**src/rtl/pipe_hazard_ctrl_pkg.sv**
```systemverilog
// pipe_ctrl_pkg: shared types and constants for the pipeline hazard controller
package pipe_ctrl_pkg;
  typedef enum logic [1:0] {IDLE, DRAIN, VECTOR, ISR} irq_state_t;
  localparam logic [1:0] PC_SEL_SEQ = 2'd0;
  localparam logic [1:0] PC_SEL_BR  = 2'd1;
  localparam logic [1:0] PC_SEL_VEC = 2'd2;
  localparam logic [1:0] PC_SEL_EPC = 2'd3;
  localparam logic [3:0] REG_ZERO   = 4'd0;
endpackage

```
**src/rtl/pipe_hazard_ctrl_if.sv**
```systemverilog
// pipe_hazard_ctrl_if: pipeline status in, stall/flush/PC control out
interface pipe_hazard_ctrl_if #(parameter int CNT_W = 16);
  logic [3:0]       id_rs1, id_rs2, ex_reg_dst;
  logic             id_rs1_used, id_rs2_used, ex_mem_read, ex_branch_taken, ex_eret, dmem_busy, irq;
  logic             stall_if_id, stall_id_ex, stall_ex_mem, stall_mem_wb;
  logic             flush_if_id, flush_id_ex, flush_ex_mem, pc_hold;
  logic [1:0]       pc_sel;
  logic             epc_capture, irq_ack, int_active;
  logic [CNT_W-1:0] stall_cnt;
  modport master (
    input  id_rs1, id_rs2, ex_reg_dst, id_rs1_used, id_rs2_used, ex_mem_read,
           ex_branch_taken, ex_eret, dmem_busy, irq,
    output stall_if_id, stall_id_ex, stall_ex_mem, stall_mem_wb, flush_if_id, flush_id_ex,
           flush_ex_mem, pc_hold, pc_sel, epc_capture, irq_ack, int_active, stall_cnt
  );
  modport slave (
    output id_rs1, id_rs2, ex_reg_dst, id_rs1_used, id_rs2_used, ex_mem_read,
           ex_branch_taken, ex_eret, dmem_busy, irq,
    input  stall_if_id, stall_id_ex, stall_ex_mem, stall_mem_wb, flush_if_id, flush_id_ex,
           flush_ex_mem, pc_hold, pc_sel, epc_capture, irq_ack, int_active, stall_cnt
  );
endinterface

```
**src/rtl/pipe_hazard_ctrl_load_use_detect.sv**
```systemverilog
// load_use_detect: flags an ID source that depends on the load currently in EX
module load_use_detect
  import pipe_ctrl_pkg::*;
(
  input  logic [3:0] rs1_i,
  input  logic [3:0] rs2_i,
  input  logic       rs1_used_i,
  input  logic       rs2_used_i,
  input  logic [3:0] dst_i,
  input  logic       mem_read_i,
  output logic       hit_o
);
  assign hit_o = mem_read_i && dst_i != REG_ZERO &&
                 ((rs1_used_i && dst_i == rs1_i) || (rs2_used_i && dst_i == rs2_i));
endmodule

```
**src/rtl/pipe_hazard_ctrl.sv**
```systemverilog
// pipe_hazard_ctrl: stall/flush/PC-select sequencing; interrupt path built only with PIPE_HAZARD_CTRL_IRQ_EN
module pipe_hazard_ctrl
  import pipe_ctrl_pkg::*;
#(
  parameter int DRAIN_CYCLES = 3,
  parameter int CNT_W = 16
) (
  input logic clk,
  input logic rst_n,
  pipe_hazard_ctrl_if.master bus
);
  localparam int DW = $clog2(DRAIN_CYCLES + 1);
  logic             lu_hit, in_drain, in_vec, eret_hit;
  logic             sif, fif, fid, fem, hold;
  logic [1:0]       sel;
  logic             lu_q, lu_d;
  logic [CNT_W-1:0] cnt_q, cnt_d;
  load_use_detect u_lud (
    .rs1_i(bus.id_rs1), .rs2_i(bus.id_rs2), .rs1_used_i(bus.id_rs1_used),
    .rs2_used_i(bus.id_rs2_used), .dst_i(bus.ex_reg_dst), .mem_read_i(bus.ex_mem_read),
    .hit_o(lu_hit)
  );
`ifdef PIPE_HAZARD_CTRL_IRQ_EN
  irq_state_t    state_q, state_d;
  logic [DW-1:0] drain_q, drain_d;
  logic          epc_q, epc_d;
  // interrupt sequencer registers
  always_ff @(posedge clk or negedge rst_n)
    if (!rst_n) begin
      state_q <= IDLE;
      drain_q <= '0;
      epc_q   <= 1'b0;
    end else begin
      state_q <= state_d;
      drain_q <= drain_d;
      epc_q   <= epc_d;
    end
  // entry is deferred past a taken branch so EPC holds the branch target; busy freezes everything
  always_comb begin
    state_d = state_q;
    drain_d = drain_q;
    epc_d   = 1'b0;
    if (!bus.dmem_busy)
      case (state_q)
        IDLE:    if (bus.irq && !bus.ex_branch_taken) begin
                   state_d = DRAIN;
                   drain_d = DW'(DRAIN_CYCLES - 1);
                   epc_d   = 1'b1;
                 end
        DRAIN:   if (drain_q == '0) state_d = VECTOR;
                 else drain_d = drain_q - 1'b1;
        VECTOR:  state_d = ISR;
        default: if (bus.ex_eret) state_d = IDLE;
      endcase
  end
  assign in_drain        = state_q == DRAIN;
  assign in_vec          = state_q == VECTOR;
  assign eret_hit        = state_q == ISR && bus.ex_eret;
  assign bus.epc_capture = epc_q;
  assign bus.irq_ack     = in_vec && !bus.dmem_busy;
  assign bus.int_active  = state_q == ISR;
`else
  logic          unused_irq;
  logic [DW-1:0] unused_drain;
  assign unused_irq      = bus.irq ^ bus.ex_eret;
  assign unused_drain    = '0;
  assign in_drain        = 1'b0;
  assign in_vec          = 1'b0;
  assign eret_hit        = 1'b0;
  assign bus.epc_capture = 1'b0;
  assign bus.irq_ack     = 1'b0;
  assign bus.int_active  = 1'b0;
`endif
  // priority: memory wait, interrupt sequencing, redirect (branch/eret), load-use bubble
  always_comb begin
    sif  = 1'b0;
    fif  = 1'b0;
    fid  = 1'b0;
    fem  = 1'b0;
    hold = 1'b0;
    sel  = PC_SEL_SEQ;
    if (bus.dmem_busy) begin
      sif  = 1'b1;
      hold = 1'b1;
    end else if (in_drain) begin
      fif  = 1'b1;
      fid  = 1'b1;
      hold = 1'b1;
    end else if (in_vec) sel = PC_SEL_VEC;
    else if (eret_hit || bus.ex_branch_taken) begin
      fif = 1'b1;
      fid = 1'b1;
      fem = lu_q;
      sel = eret_hit ? PC_SEL_EPC : PC_SEL_BR;
    end else if (lu_hit) begin
      sif  = 1'b1;
      hold = 1'b1;
      fid  = 1'b1;
    end
  end
  assign lu_d = bus.dmem_busy ? lu_q : sif;
  assign cnt_d = (sif && !(&cnt_q)) ? cnt_q + 1'b1 : cnt_q;
  // lu_q marks the load-use bubble now heading into MEM; cnt_q is the saturating stall counter
  always_ff @(posedge clk or negedge rst_n)
    if (!rst_n) begin
      lu_q  <= 1'b0;
      cnt_q <= '0;
    end else begin
      lu_q  <= lu_d;
      cnt_q <= cnt_d;
    end
  assign bus.stall_if_id  = sif;
  assign bus.stall_id_ex  = bus.dmem_busy;
  assign bus.stall_ex_mem = bus.dmem_busy;
  assign bus.stall_mem_wb = bus.dmem_busy;
  assign bus.flush_if_id  = fif;
  assign bus.flush_id_ex  = fid;
  assign bus.flush_ex_mem = fem;
  assign bus.pc_hold      = hold;
  assign bus.pc_sel       = sel;
  assign bus.stall_cnt    = cnt_q;
endmodule

```
**src/flat_wrapper.sv**
```systemverilog
// flat-port wrapper written by rule: the top's interface ports become plain ports
module pipe_hazard_ctrl_flat import pipe_ctrl_pkg::*;
#(
  parameter int DRAIN_CYCLES = 3,
  parameter int CNT_W = 16
)
  (clk, rst_n, bus_id_rs1, bus_id_rs2, bus_ex_reg_dst, bus_id_rs1_used, bus_id_rs2_used, bus_ex_mem_read, bus_ex_branch_taken, bus_ex_eret, bus_dmem_busy, bus_irq, bus_stall_if_id, bus_stall_id_ex, bus_stall_ex_mem, bus_stall_mem_wb, bus_flush_if_id, bus_flush_id_ex, bus_flush_ex_mem, bus_pc_hold, bus_pc_sel, bus_epc_capture, bus_irq_ack, bus_int_active, bus_stall_cnt);
  pipe_hazard_ctrl_if #(.CNT_W(CNT_W)) bus_i ();
  input logic clk;
  input logic rst_n;
  input wire logic [$bits(bus_i.id_rs1)-1:0] bus_id_rs1;
  input wire logic [$bits(bus_i.id_rs2)-1:0] bus_id_rs2;
  input wire logic [$bits(bus_i.ex_reg_dst)-1:0] bus_ex_reg_dst;
  input wire logic [$bits(bus_i.id_rs1_used)-1:0] bus_id_rs1_used;
  input wire logic [$bits(bus_i.id_rs2_used)-1:0] bus_id_rs2_used;
  input wire logic [$bits(bus_i.ex_mem_read)-1:0] bus_ex_mem_read;
  input wire logic [$bits(bus_i.ex_branch_taken)-1:0] bus_ex_branch_taken;
  input wire logic [$bits(bus_i.ex_eret)-1:0] bus_ex_eret;
  input wire logic [$bits(bus_i.dmem_busy)-1:0] bus_dmem_busy;
  input wire logic [$bits(bus_i.irq)-1:0] bus_irq;
  output wire logic [$bits(bus_i.stall_if_id)-1:0] bus_stall_if_id;
  output wire logic [$bits(bus_i.stall_id_ex)-1:0] bus_stall_id_ex;
  output wire logic [$bits(bus_i.stall_ex_mem)-1:0] bus_stall_ex_mem;
  output wire logic [$bits(bus_i.stall_mem_wb)-1:0] bus_stall_mem_wb;
  output wire logic [$bits(bus_i.flush_if_id)-1:0] bus_flush_if_id;
  output wire logic [$bits(bus_i.flush_id_ex)-1:0] bus_flush_id_ex;
  output wire logic [$bits(bus_i.flush_ex_mem)-1:0] bus_flush_ex_mem;
  output wire logic [$bits(bus_i.pc_hold)-1:0] bus_pc_hold;
  output wire logic [$bits(bus_i.pc_sel)-1:0] bus_pc_sel;
  output wire logic [$bits(bus_i.epc_capture)-1:0] bus_epc_capture;
  output wire logic [$bits(bus_i.irq_ack)-1:0] bus_irq_ack;
  output wire logic [$bits(bus_i.int_active)-1:0] bus_int_active;
  output wire logic [$bits(bus_i.stall_cnt)-1:0] bus_stall_cnt;
  assign bus_i.id_rs1 = bus_id_rs1;
  assign bus_i.id_rs2 = bus_id_rs2;
  assign bus_i.ex_reg_dst = bus_ex_reg_dst;
  assign bus_i.id_rs1_used = bus_id_rs1_used;
  assign bus_i.id_rs2_used = bus_id_rs2_used;
  assign bus_i.ex_mem_read = bus_ex_mem_read;
  assign bus_i.ex_branch_taken = bus_ex_branch_taken;
  assign bus_i.ex_eret = bus_ex_eret;
  assign bus_i.dmem_busy = bus_dmem_busy;
  assign bus_i.irq = bus_irq;
  assign bus_stall_if_id = bus_i.stall_if_id;
  assign bus_stall_id_ex = bus_i.stall_id_ex;
  assign bus_stall_ex_mem = bus_i.stall_ex_mem;
  assign bus_stall_mem_wb = bus_i.stall_mem_wb;
  assign bus_flush_if_id = bus_i.flush_if_id;
  assign bus_flush_id_ex = bus_i.flush_id_ex;
  assign bus_flush_ex_mem = bus_i.flush_ex_mem;
  assign bus_pc_hold = bus_i.pc_hold;
  assign bus_pc_sel = bus_i.pc_sel;
  assign bus_epc_capture = bus_i.epc_capture;
  assign bus_irq_ack = bus_i.irq_ack;
  assign bus_int_active = bus_i.int_active;
  assign bus_stall_cnt = bus_i.stall_cnt;
  pipe_hazard_ctrl #(.DRAIN_CYCLES(DRAIN_CYCLES), .CNT_W(CNT_W)) u_core (.clk(clk), .rst_n(rst_n), .bus(bus_i));
endmodule
```
**config.mk**
```make
export PLATFORM = asap7
export DESIGN_NAME = pipe_hazard_ctrl_flat
export DESIGN_NICKNAME = d
export VERILOG_FILES = /design/src/rtl/pipe_hazard_ctrl_pkg.sv /design/src/rtl/pipe_hazard_ctrl_if.sv /design/src/rtl/pipe_hazard_ctrl_load_use_detect.sv /design/src/rtl/pipe_hazard_ctrl.sv /design/src/flat_wrapper.sv
export SDC_FILE = /design/constraint.sdc
export NUM_CORES = 1
export LEC_CHECK = 0
export ABC_AREA = 1
export BUFFER_PORTS_ARGS = -buffer_cell BUFx2_ASAP7_75t_R
export CAP_MARGIN = 20
export CORE_MARGIN = 1.2
export CORE_UTILIZATION = 40
export CORNER = BC
export CTS_BUF_LIST = BUFx2_ASAP7_75t_R BUFx4_ASAP7_75t_R BUFx8_ASAP7_75t_R
export CTS_CLUSTER_DIAMETER = 5
export DETAILED_ROUTE_END_ITERATION = 8
export PLACE_DENSITY = 0.7
export SLEW_MARGIN = 20
export SYNTH_ARGS = -nofsm -noshare
export SYNTH_HDL_FRONTEND = slang
export SYNTH_SLANG_ARGS = --single-unit
```
**constraint.sdc**
```tcl
# times in ps, capacitances in fF
create_clock -name clk -period 460 [get_ports clk]
set_clock_uncertainty 10 [all_clocks]
set_input_delay 23 -clock clk [delete_from_list [all_inputs] [get_ports clk]]
set_output_delay 23 -clock clk [all_outputs]
set_load 2 [all_outputs]
```
==> impl_results.md, run 1 <==
- Final period utilization: 0.636
- Post-route cell area: around 30 sq um
- # hold bufs at CTS: 2
- Largest net degree at the start of global routing: 18
- Die Y: between 10 and 15 microns
- Worst EP arrival: around 310 ps
- Post-synthesis async set-or-reset flop share: 1.00
- Crit path top cell by count: NOR2x2
- Post-cts resize count: 0
- Most frequent cells in the layout: 49 x BUFx2, 25 x INVx1, 19 x NOR2x1, 18 x XOR2x2
- Main synth FF type: DFFASRHQNx1
- CP Class: flip-flop to flip-flop
- Fraction of layout cells with a size suffix above 1: 0.459
- RR Endpoint: u_core.bus.stall_cnt[6]
- Worst Hold Class: primary input to async pin
- CTS tree: done
- Max incr delay on CP: 60 ps
- Synthesized cell area: between 20 and 30 sq um
- Flops & latches, synth: 17
- Unrepaired setup endpoints after global routing: no
- TritonCTS buffer count: 3
- Post-Synthesis Cells: around 170
- CTS Sinks: 17
- Number of max-cap violations: 0
- Crit path max-delay family: simple AND/OR/NAND/NOR gates
- Data required, critical path: 479 ps
- # rows: 28
- Status: finished clean
- Hpwl dp: roughly 330 microns
- Synth warn: 1
- Minimum setup slack among reg-to-reg paths: 168 ps
- GR Overflow Total: 0
- Die area: between 100 and 150 sq um
- Port bufs: between 40 and 50
- Seq/Total Area, Yosys: 0.258
- FMAX: between 3000 and 4000 MHz
- Placed inst area: between 20 and 30 sq um
- Slowest-stage cell, CP: DFFASRHQNx1
- Multi-input gate area: 15.6 sq um
- GRT Total Usage: 0.0489
- Worst reg2reg path depth: 9
- Crit Path Max Fanout: 13
- Yosys cell types: 26
- Die X-Extent: about 10 microns
- Final Max Slew Viols: 0
- Reg2reg start: u_core.bus.stall_cnt[0]
- IO Pins: 50
- Commonest non-fill, non-tap cell in the layout: BUFx2
- Initial Utilization: 0.422
- Final min period: ~300 ps
- Final #Nets: 251
- GP Congestion: around 0.51
- Total number of vias: 1477
- Core area: 59.2 sq um
- Routed len/inst: ~1.4 microns
- Fill cell count: around 330
- Crit path cell chain: NOR2x2 > NAND2x2 > NOR2x2 > NAND3x2 > NOR2x2 > NAND3x2 > INVx4 > OAI21x1 > NAND2x2
- Final Hold Viols: 0
- DR DRC count: 0
- Pleak: around 0.016 uW
- Routed Antenna Nets: 0
- # diodes: 0
- Avg Cell Area, Syn: approximately 0.15 sq um
- DRT Wirelength: between 300 and 400 microns
- IR drop worst, VDD: about 1300 uV
- Buffers and inverters on the worst path: 1
- Max-slew headroom: 0.619
- Area delta synth->final: 19.8%
- Via/cell ratio: 5.18
- Setup repair bufs after CTS: 0
- CTS Buffer Depth: 2
- Setup crit start kind: flip-flop
- Crit end category: flip-flop
- Drt first-iter violations: 17
- Clk root buf: BUFx2
- First-pass GRT wire length: around 670 microns
- TNS Setup: 0 ps
- Drt pass-1 iters: 2
- Pwr Density: around 5400 mW/mm^2
- Register area: roughly 6.4 sq um
- Least-Margin Pin Slew: ~120 ps
- Vias in the first global route: 1554
- H-tree levels: 1
- Endpoints failing setup: 0
- Worst-path clk slew: roughly 23 ps
- Skew-Pair Late Insertion Delay: ~33 ps
-- layer usage --
layer	track usage	vias up	routed length [microns]
M1	-	602	-
M2	0.0956	774	143
M3	0.0938	69	180
M4	0.0205	32	37
M5	0.0297	0	32
M6	0	0	0
M7	0	-	0
-- through the flow --
| step | worst slack [ps] | utilization | power [uW] | cells | hold slack, ps |
|---|---|---|---|---|---|
| after CTS | 168 | 0.506 | 163 | 285 | 5.92 |
| after floorplan | 229 | - | 117 | 191 | -3.90 |
| after global placement | 173 | 0.492 | 131 | 277 | 20.7 |
| after detailed placement | 172 | 0.499 | 134 | 279 | 20.7 |
| after global routing | 158 | 0.506 | 169 | 285 | 6.23 |
| final | 168 | 0.506 | 161 | 285 | 6.00 |
-- cell families after synthesis --
group / synth area share
AOI/OAI and AO/OA: 0.114
xor gates and xnor gates: 0.128
buffers and inverters: 0.115
DFF: 0.258
other: 0.00350
and+or+nand+nor: 0.381
-- power breakdown --
group          switching [uW]  internal (uW)
sequential               6.84           45.7
combinational            42.7           36.5
clock                    18.0           11.6
total                    67.5           93.9
-- sequential cells by signal, summed over array words and instances, names as in the netlist --
name / flops
u_core.bus.stall_cnt: 16
u_core.lu_q: 1
-- final cells by class --
class	count	area share
multi-input cells	111	0.520
flip-flops and latches	17	0.215
repair buffers	48	0.126
well taps	56	0.0545
inverters	28	0.0438
tie cells	21	0.0307
clock buffers	4	0.00973
-- worst max-delay path by stage --
| stage | start | endpoint | slack [ps] | cells past startpoint |
|---|---|---|---|---|
| 3_3_place_gp | u_core.bus.stall_cnt[0] | u_core.bus.stall_cnt[11] | 173 | 9 |
| 4_1_cts | u_core.bus.stall_cnt[0] | u_core.bus.stall_cnt[11] | 168 | 9 |
| 6_report | u_core.bus.stall_cnt[0] | u_core.bus.stall_cnt[6] | 168 | 9 |
| 2_1_floorplan | u_core.bus.stall_cnt[0] | u_core.bus.stall_cnt[0] | 229 | 9 |
| 5_1_grt | u_core.bus.stall_cnt[0] | u_core.bus.stall_cnt[11] | 158 | 9 |
| 3_5_place_dp | u_core.bus.stall_cnt[0] | u_core.bus.stall_cnt[11] | 172 | 9 |
-- cells in the mapped netlist, types with 2 or more instances --
library cell,number,area (sq um)
XNOR2x2,2,0.321
NAND2x2,13,1.90
BUFx6f,2,0.292
OAI21x1,13,1.52
NOR2x2,3,0.437
NAND2x1,6,0.525
BUFx2,9,0.656
INVx1,25,1.09
NOR2x1,19,1.66
AOI21x1,6,0.700
NAND3x2,11,3.21
OA21x2,2,0.204
BUFx12f,2,0.525
DFFASRHQNx1,17,6.44
XOR2x2,18,2.89
NOR3x1,3,0.481
NAND3x1,6,0.962
AND3x1,3,0.262
AO21x1,5,0.437
-- tightest hold or removal path, delay by kind of cell --
kind,cells,cell delay (ps)
buffers and inverters,3,52
Note: power is estimated with default switching activity, not from simulation.
==> run 2: changes to the inputs <==
--- a/config.mk
+++ b/config.mk
@@ -14,7 +14,7 @@
 export CTS_BUF_LIST = BUFx2_ASAP7_75t_R BUFx4_ASAP7_75t_R BUFx8_ASAP7_75t_R
 export CTS_CLUSTER_DIAMETER = 5
 export DETAILED_ROUTE_END_ITERATION = 8
-export PLACE_DENSITY = 0.7
+export PLACE_DENSITY = 0.72
 export SLEW_MARGIN = 20
 export SYNTH_ARGS = -nofsm -noshare
 export SYNTH_HDL_FRONTEND = slang
==> constraint.sdc (replaced) <==
# times in ps, capacitances in fF
create_clock -name clk -period 240 [get_ports clk]
set_clock_uncertainty 10 [all_clocks]
set_input_delay 12 -clock clk [delete_from_list [all_inputs] [get_ports clk]]
set_output_delay 12 -clock clk [all_outputs]
set_load 2 [all_outputs]
==> impl_results.md, run 2 (synthesis gave the netlist of run 1 again) <==
- Fraction of layout cells with a size suffix above 1: 0.472 (+0.0138)
- Hpwl dp: 333 microns (+0.97%)
- Endpoints failing setup: 0 (unchanged)
- Routed Antenna Nets: 0 (unchanged)
- Data required, critical path: 253 ps (-227 ps)
- Multi-input gate area: 15.6 sq um (unchanged)
- GP Congestion: 0.529 (+4.1%)
- Final period utilization: 0.952 (+0.316)
- Largest register FFs: 16 (unchanged)
- Placed Cells: 283 (+1.4%)
- Port bufs: 43 (unchanged)
- Worst-path clk slew: 25 ps (+2 ps)
- Reg2reg start: u_core.bus.stall_cnt[1]
- Status: finished clean
- Commonest non-fill, non-tap cell in the layout: BUFx2
- Die area: 106 sq um (unchanged)
- Initial Utilization: 0.422 (unchanged)
- Minimum setup slack among reg-to-reg paths: 12 ps (-156 ps)
- CTS Buffer Depth: 2 (unchanged)
- Die Y: 10.3 microns (unchanged)
- Number of max-cap violations: 0 (unchanged)
- Die X-Extent: 10.3 microns (unchanged)
- Pwr Density: 10200 mW/mm^2 (+89%)
- Post-cts resize count: 0 (unchanged)
- Setup crit start kind: flip-flop
- Skew-Pair Late Insertion Delay: 34 ps (about the same)
- GRT Total Usage: 0.0492 (+0.000311)
- DR DRC count: 0 (unchanged)
- Final min period: 228 ps (-64.0 ps)
- Drt pass-1 iters: 2 (unchanged)
- Final cell count without fillers: 291 (+2.1%)
- Most frequent cells in the layout: 50 x BUFx2, 25 x INVx1, 19 x NOR2x1, 18 x XOR2x2
- # diodes: 0 (unchanged)
- Crit end category: flip-flop
- CTS Sinks: 17 (unchanged)
- DRT Wirelength: 419 microns (+6.6%)
- Final Max Slew Viols: 0 (unchanged)
- Fill cell count: 320 (-2.1%)
- Crit Path Max Fanout: 5 (-8)
- PnR Total Power: 309 uW (+91%)
- H-tree levels: 1 (unchanged)
- Drt first-iter violations: 16 (-1)
- TritonCTS buffer count: 3 (unchanged)
- # rows: 28 (unchanged)
- Pleak: 0.0169 uW (+4.2%)
- Clk root buf: BUFx2
- Core area: 59.2 sq um (unchanged)
- FMAX: 4380 MHz (+28%)
- Max-slew headroom: 0.821 (+0.202)
- GR Overflow Total: 0 (unchanged)
- Vias in the first global route: 1553 (-0.064%)
- # hold bufs at CTS: 4 (+2)
- Final worst setup slack: 11.6 ps (-156 ps)
- TNS Setup: 0 ps (unchanged)
- Final #Nets: 257 (+2.4%)
- Setup crit start: u_core.bus.stall_cnt[1]
- IO Pins: 50 (unchanged)
- Via/cell ratio: 5.45 (+5.2%)
- CTS tree: done
- Area delta synth->final: 21.3%
- Worst EP arrival: 241 ps (-71 ps)
- Unrepaired setup endpoints after global routing: no
- Routed len/inst: 1.44 microns (+4.4%)
- Worst slack, placed: 13.3 ps (-158 ps)
- CP Class: flip-flop to flip-flop
- First-pass GRT wire length: 698 microns (+3.9%)
- Worst Hold Class: primary input to async pin
- Total number of vias: 1587 (+7.4%)
- Setup repair bufs after CTS: 0 (unchanged)
- Register area: 6.44 sq um (unchanged)
- Largest net degree at the start of global routing: 20 (+2)
- Least-Margin Pin Slew: 57.4 ps (-64.6 ps)
- IR drop worst, VDD: 2130 uV (+60%)
- Final Hold Viols: 0 (unchanged)
run 2: per-layer routing:
layer	GRT usage	vias to the layer above	wire length, microns
M2	0.104	873	168
M3	0.0933	71	194
M4	0.0179	28	29
M5	0.0251	0	26
M1	-	615	-
M6	0	0	0
M7	0	-	0
run 2: layout make-up:
type | instances | share of cell area
clock buffer | 3 | 0.00721
clock inverter | 1 | 0.00192
tie | 21 | 0.0303
multi-input combinational | 111 | 0.514
sequential | 17 | 0.213
inverter | 28 | 0.0433
tap | 56 | 0.0538
timing repair buffer | 54 | 0.137
run 2: critical path, stage by stage, from the launching register on:
cell	delay, ps
DFFASRHQNx1	56
NOR2x2	17
NAND2x2	15
NOR2x2	13
NAND3x2	16
NOR2x2	17
NAND3x2	18
BUFx3	28
NAND3x1	13
NAND2x2	9
run 2: path summary, 6_finish.rpt:
check                                            to  depth (start not counted)
setup / recovery            u_core.bus.stall_cnt[0]                          9
hold / removal             u_core.bus.stall_cnt[10]                          4
setup reg to reg            u_core.bus.stall_cnt[0]                          9
hold reg to reg                         u_core.lu_q                          2
max in group asynchronous   u_core.bus.stall_cnt[7]                          4
min in group clk                        u_core.lu_q                          4
run 2: where the power goes:
group | leakage (uW) | switching, uW | internal, uW
Clock | 0.000163 | 37.0 | 18.4
Sequential | 0.00178 | 11.9 | 87.6
Combinational | 0.0149 | 84.0 | 70.1
run 2: through the flow:
| stage | hold slack (ps) | instance area [sq um] | utilization |
|---|---|---|---|
| 2_1_floorplan | -14.9 | 25.8 | - |
| 3_3_place_gp | 9.36 | 29.8 | 0.503 |
| 3_5_place_dp | 9.62 | 29.8 | 0.503 |
| 4_1_cts | 6.75 | 30.3 | 0.512 |
| 5_1_grt | 7.71 | 30.3 | 0.512 |
| 6_report | 6.15 | 30.3 | 0.512 |
==> run 3: changes to the inputs <==
--- a/config.mk
+++ b/config.mk
@@ -5,7 +5,7 @@
 export SDC_FILE = /design/constraint.sdc
 export NUM_CORES = 1
 export LEC_CHECK = 0
-export ABC_AREA = 1
+export ABC_CLOCK_PERIOD_IN_PS = 240
 export BUFFER_PORTS_ARGS = -buffer_cell BUFx2_ASAP7_75t_R
 export CAP_MARGIN = 20
 export CORE_MARGIN = 1.2
@@ -14,7 +14,7 @@
 export CTS_BUF_LIST = BUFx2_ASAP7_75t_R BUFx4_ASAP7_75t_R BUFx8_ASAP7_75t_R
 export CTS_CLUSTER_DIAMETER = 5
 export DETAILED_ROUTE_END_ITERATION = 8
-export PLACE_DENSITY = 0.72
+export PLACE_DENSITY = 0.76
 export SLEW_MARGIN = 20
 export SYNTH_ARGS = -nofsm -noshare
 export SYNTH_HDL_FRONTEND = slang
==> impl_results.md, run 3 <==
- Skew-Pair Late Insertion Delay: 33 ps (about the same)
- Max-slew headroom: 0.832 (+0.0111)
- Top post-synthesis cells by area: DFFASRHQNx1 39%, XNOR2x1 12%, XNOR2x2 8.8%
- Largest register FFs: 16 (unchanged)
- Commonest non-fill, non-tap cell in the layout: BUFx2
- Least-Margin Pin Slew: 53.8 ps (-3.56 ps)
- Routed Antenna Nets: 0 (unchanged)
- Via/cell ratio: 5.09 (-6.6%)
- Post-cts resize count: 0 (unchanged)
- GRT Total Usage: 0.0567 (+0.00757)
- Multi-input gate area: 7.80 sq um (-50%)
- Pwr Density: 21500 mW/mm^2 (+110%)
- Status: finished with violations
- Worst reg2reg path depth: 7 (-2)
- Data required, critical path: 251 ps (-2 ps)
- Vias in the first global route: 1320 (-15%)
- CP Class: flip-flop to flip-flop
- FMAX: 4140 MHz (-5.5%)
- Worst slack, placed: -8.87 ps (-22.2 ps)
- Synthesized cell area: 16.4 sq um (-34%)
- Minimum setup slack among reg-to-reg paths: -2 ps (-13 ps)
- Unrepaired setup endpoints after global routing: yes
- Total number of vias: 1227 (-23%)
- CP Capture Point: u_core.bus.stall_cnt[13]
- Die X-Extent: 8.81 microns (-14%)
- Final #Nets: 217 (-16%)
- Failing checks: negative setup slack
- Final Hold Viols: 0 (unchanged)
- H-tree levels: 1 (unchanged)
- Final period utilization: 1.01 (+0.0549)
- IR drop worst, VDD: 8430 uV (+300%)
- Final worst setup slack: -1.61 ps (-13.2 ps)
- Fill cell count: 188 (-41%)
- Flops & latches, synth: 17 (unchanged)
- Setup crit start: u_core.bus.stall_cnt[4]
- RR Endpoint: u_core.bus.stall_cnt[13]
- Drt pass-1 iters: 2 (unchanged)
- GP Congestion: 0.512 (-3.2%)
- Post-synth top area share: 0.392 (+0.134)
- Hpwl dp: 281 microns (-16%)
- Core area: 39.2 sq um (-34%)
- First-pass GRT wire length: 574 microns (-18%)
- DRT Wirelength: 339 microns (-19%)
- Endpoints failing setup: 5 (+5)
- Avg Cell Area, Syn: 0.138 sq um (-4.9%)
- Main synth FF type: DFFASRHQNx1
- Initial Utilization: 0.419 (-0.00325)
- Final Max Slew Viols: 0 (unchanged)
- IO Pins: 50 (unchanged)
- # rows: 23 (-18%)
- Synth top cells by count: 25 x INVx1, 17 x DFFASRHQNx1, 11 x XNOR2x1, 10 x BUFx2, 9 x XNOR2x2
- Count leader, synth: INVx1
- Final min period: 242 ps (+13.2 ps)
- Setup crit start kind: flip-flop
- Register area: 6.44 sq um (unchanged)
- Worst-path clk slew: 22 ps (-4 ps)
- GR Overflow Total: 0 (unchanged)
- Reg2reg start: u_core.bus.stall_cnt[4]
- DR DRC count: 0 (unchanged)
- CTS Buffer Depth: 2 (unchanged)
- Area delta synth->final: 39.5%
- Worst Hold Class: primary input to async pin
- Seq/Total Area, Yosys: 0.392 (+0.134)
- Number of max-cap violations: 0 (unchanged)
- Crit Path Max Fanout: 7 (+2)
- Routed len/inst: 1.41 microns (-2.3%)
- Drt first-iter violations: 27 (+11)
- Largest net degree at the start of global routing: 21 (+5.0%)
- Pleak: 0.0128 uW (-24%)
- Synth warn: 1 (unchanged)
- Die Y: 8.81 microns (-14%)
- PnR Total Power: 494 uW (+60%)
- Yosys top cell by area: DFFASRHQNx1
- Post-Synthesis Cells: 119 (-31%)
- CTS tree: done
- Port bufs: 43 (unchanged)
- Worst EP arrival: 252 ps (+11 ps)
- TritonCTS buffer count: 3 (unchanged)
- CTS Sinks: 17 (unchanged)
- Fraction of layout cells with a size suffix above 1: 0.497 (+0.0251)
- Clk root buf: BUFx2
- Post-synthesis async set-or-reset flop share: 1.00 (unchanged)
- # diodes: 0 (unchanged)
- Die area: 77.7 sq um (-27%)
- Crit end category: flip-flop
- Yosys cell types: 25 (-3.8%)
- Most frequent cells in the layout: 51 x BUFx2, 25 x INVx1, 17 x BUFx3, 17 x DFFASRHQNx1, 17 x TIEHIx1
[run 3: changes by cell type in the layout (fill, tap and decap cells not counted), sizes merged, moves of 13 or more]
cell / delta
XOR2: -18
NAND3: -17
OAI21: -13
NOR2: -17
NAND2: -19
XNOR2: +18
[run 3: where the power goes]
part	switching [uW]	internal (uW)
clock network	34.2	22.3
registers	24.0	146
logic	123	145
total	181	313
[run 3: per-stage QoR]
step | util | std cells | cell area [sq um] | hold slack, ps | TNS (ps)
detailed placement | 0.561 | 229 | 22.0 | 9.59 | -87.6
floorplan | - | 138 | 17.3 | -14.9 | -139
CTS | 0.578 | 238 | 22.7 | 6.69 | -14.2
global route | 0.585 | 241 | 22.9 | 7.04 | -78.1
finish | 0.585 | 241 | 22.9 | 6.67 | -4.64
global placement | 0.561 | 229 | 22.0 | 9.04 | -69.8
[run 3: area by class of cell]
| class | instances | share of cell area |
|---|---|---|
| Clock buffer | 4 | 0.0127 |
| Inverter | 25 | 0.0476 |
| Multi-Input combinational cell | 63 | 0.340 |
| Sequential cell | 17 | 0.281 |
| Tap cell | 46 | 0.0584 |
| Tie cell | 21 | 0.0400 |
| Timing Repair Buffer | 65 | 0.220 |
[run 3: worst min path at each step]
| stage | startpoint | end | slack, ps | cells after the start |
|---|---|---|---|---|
| 6_report | rst_n | u_core.bus.stall_cnt[10] | 7 | 4 |
| 5_1_grt | bus_dmem_busy | u_core.lu_q | 7 | 4 |
| 4_1_cts | bus_dmem_busy | u_core.lu_q | 7 | 4 |
| 3_5_place_dp | rst_n | u_core.bus.stall_cnt[10] | 10 | 1 |
| 3_3_place_gp | rst_n | u_core.bus.stall_cnt[8] | 9 | 1 |
| 2_1_floorplan | rst_n | u_core.bus.stall_cnt[0] | -15 | 0 |
[run 3: timing repair]
| item | CTS | global route |
|---|---|---|
| hold endpoints to repair | 18 | 0 |
| pin swaps | 1 | 1 |
| hold buffers | 4 | 0 |
| setup buffers | 1 | 3 |
| endpoints found under the setup margin | 14 | 14 |
[run 3: per-layer routing]
metal / GRT usage / up-vias / routed length (microns)
M1: - / 487 / -
M2: 0.104 / 633 / 112
M4: 0.0286 / 19 / 43
M3: 0.120 / 88 / 165
M5: 0.0248 / 0 / 17
M7: 0 / - / 0
M6: 0 / 0 / 0
[run 3: cells by family (layout without fill, tap and decap cells)]
group                     after synthesis  in the layout  synth area share
DFF                                    17             17             0.392
and+or+nand+nor                        33             33             0.206
buffers and inverters                  37             94             0.129
AOI/OAI and AO/OA                      10             10            0.0638
other                                   2             21           0.00532
xor gates and xnor gates               20             20             0.205
[run 3: worst max-delay path: stages (launching register included)]
cell and delay [ps]:
DFFASRHQNx1 46, OR5x1 37, OR5x1 37, OR3x2 27, OR3x2 29, BUFx6f 17, AND2x4 15, AOI21x1 8
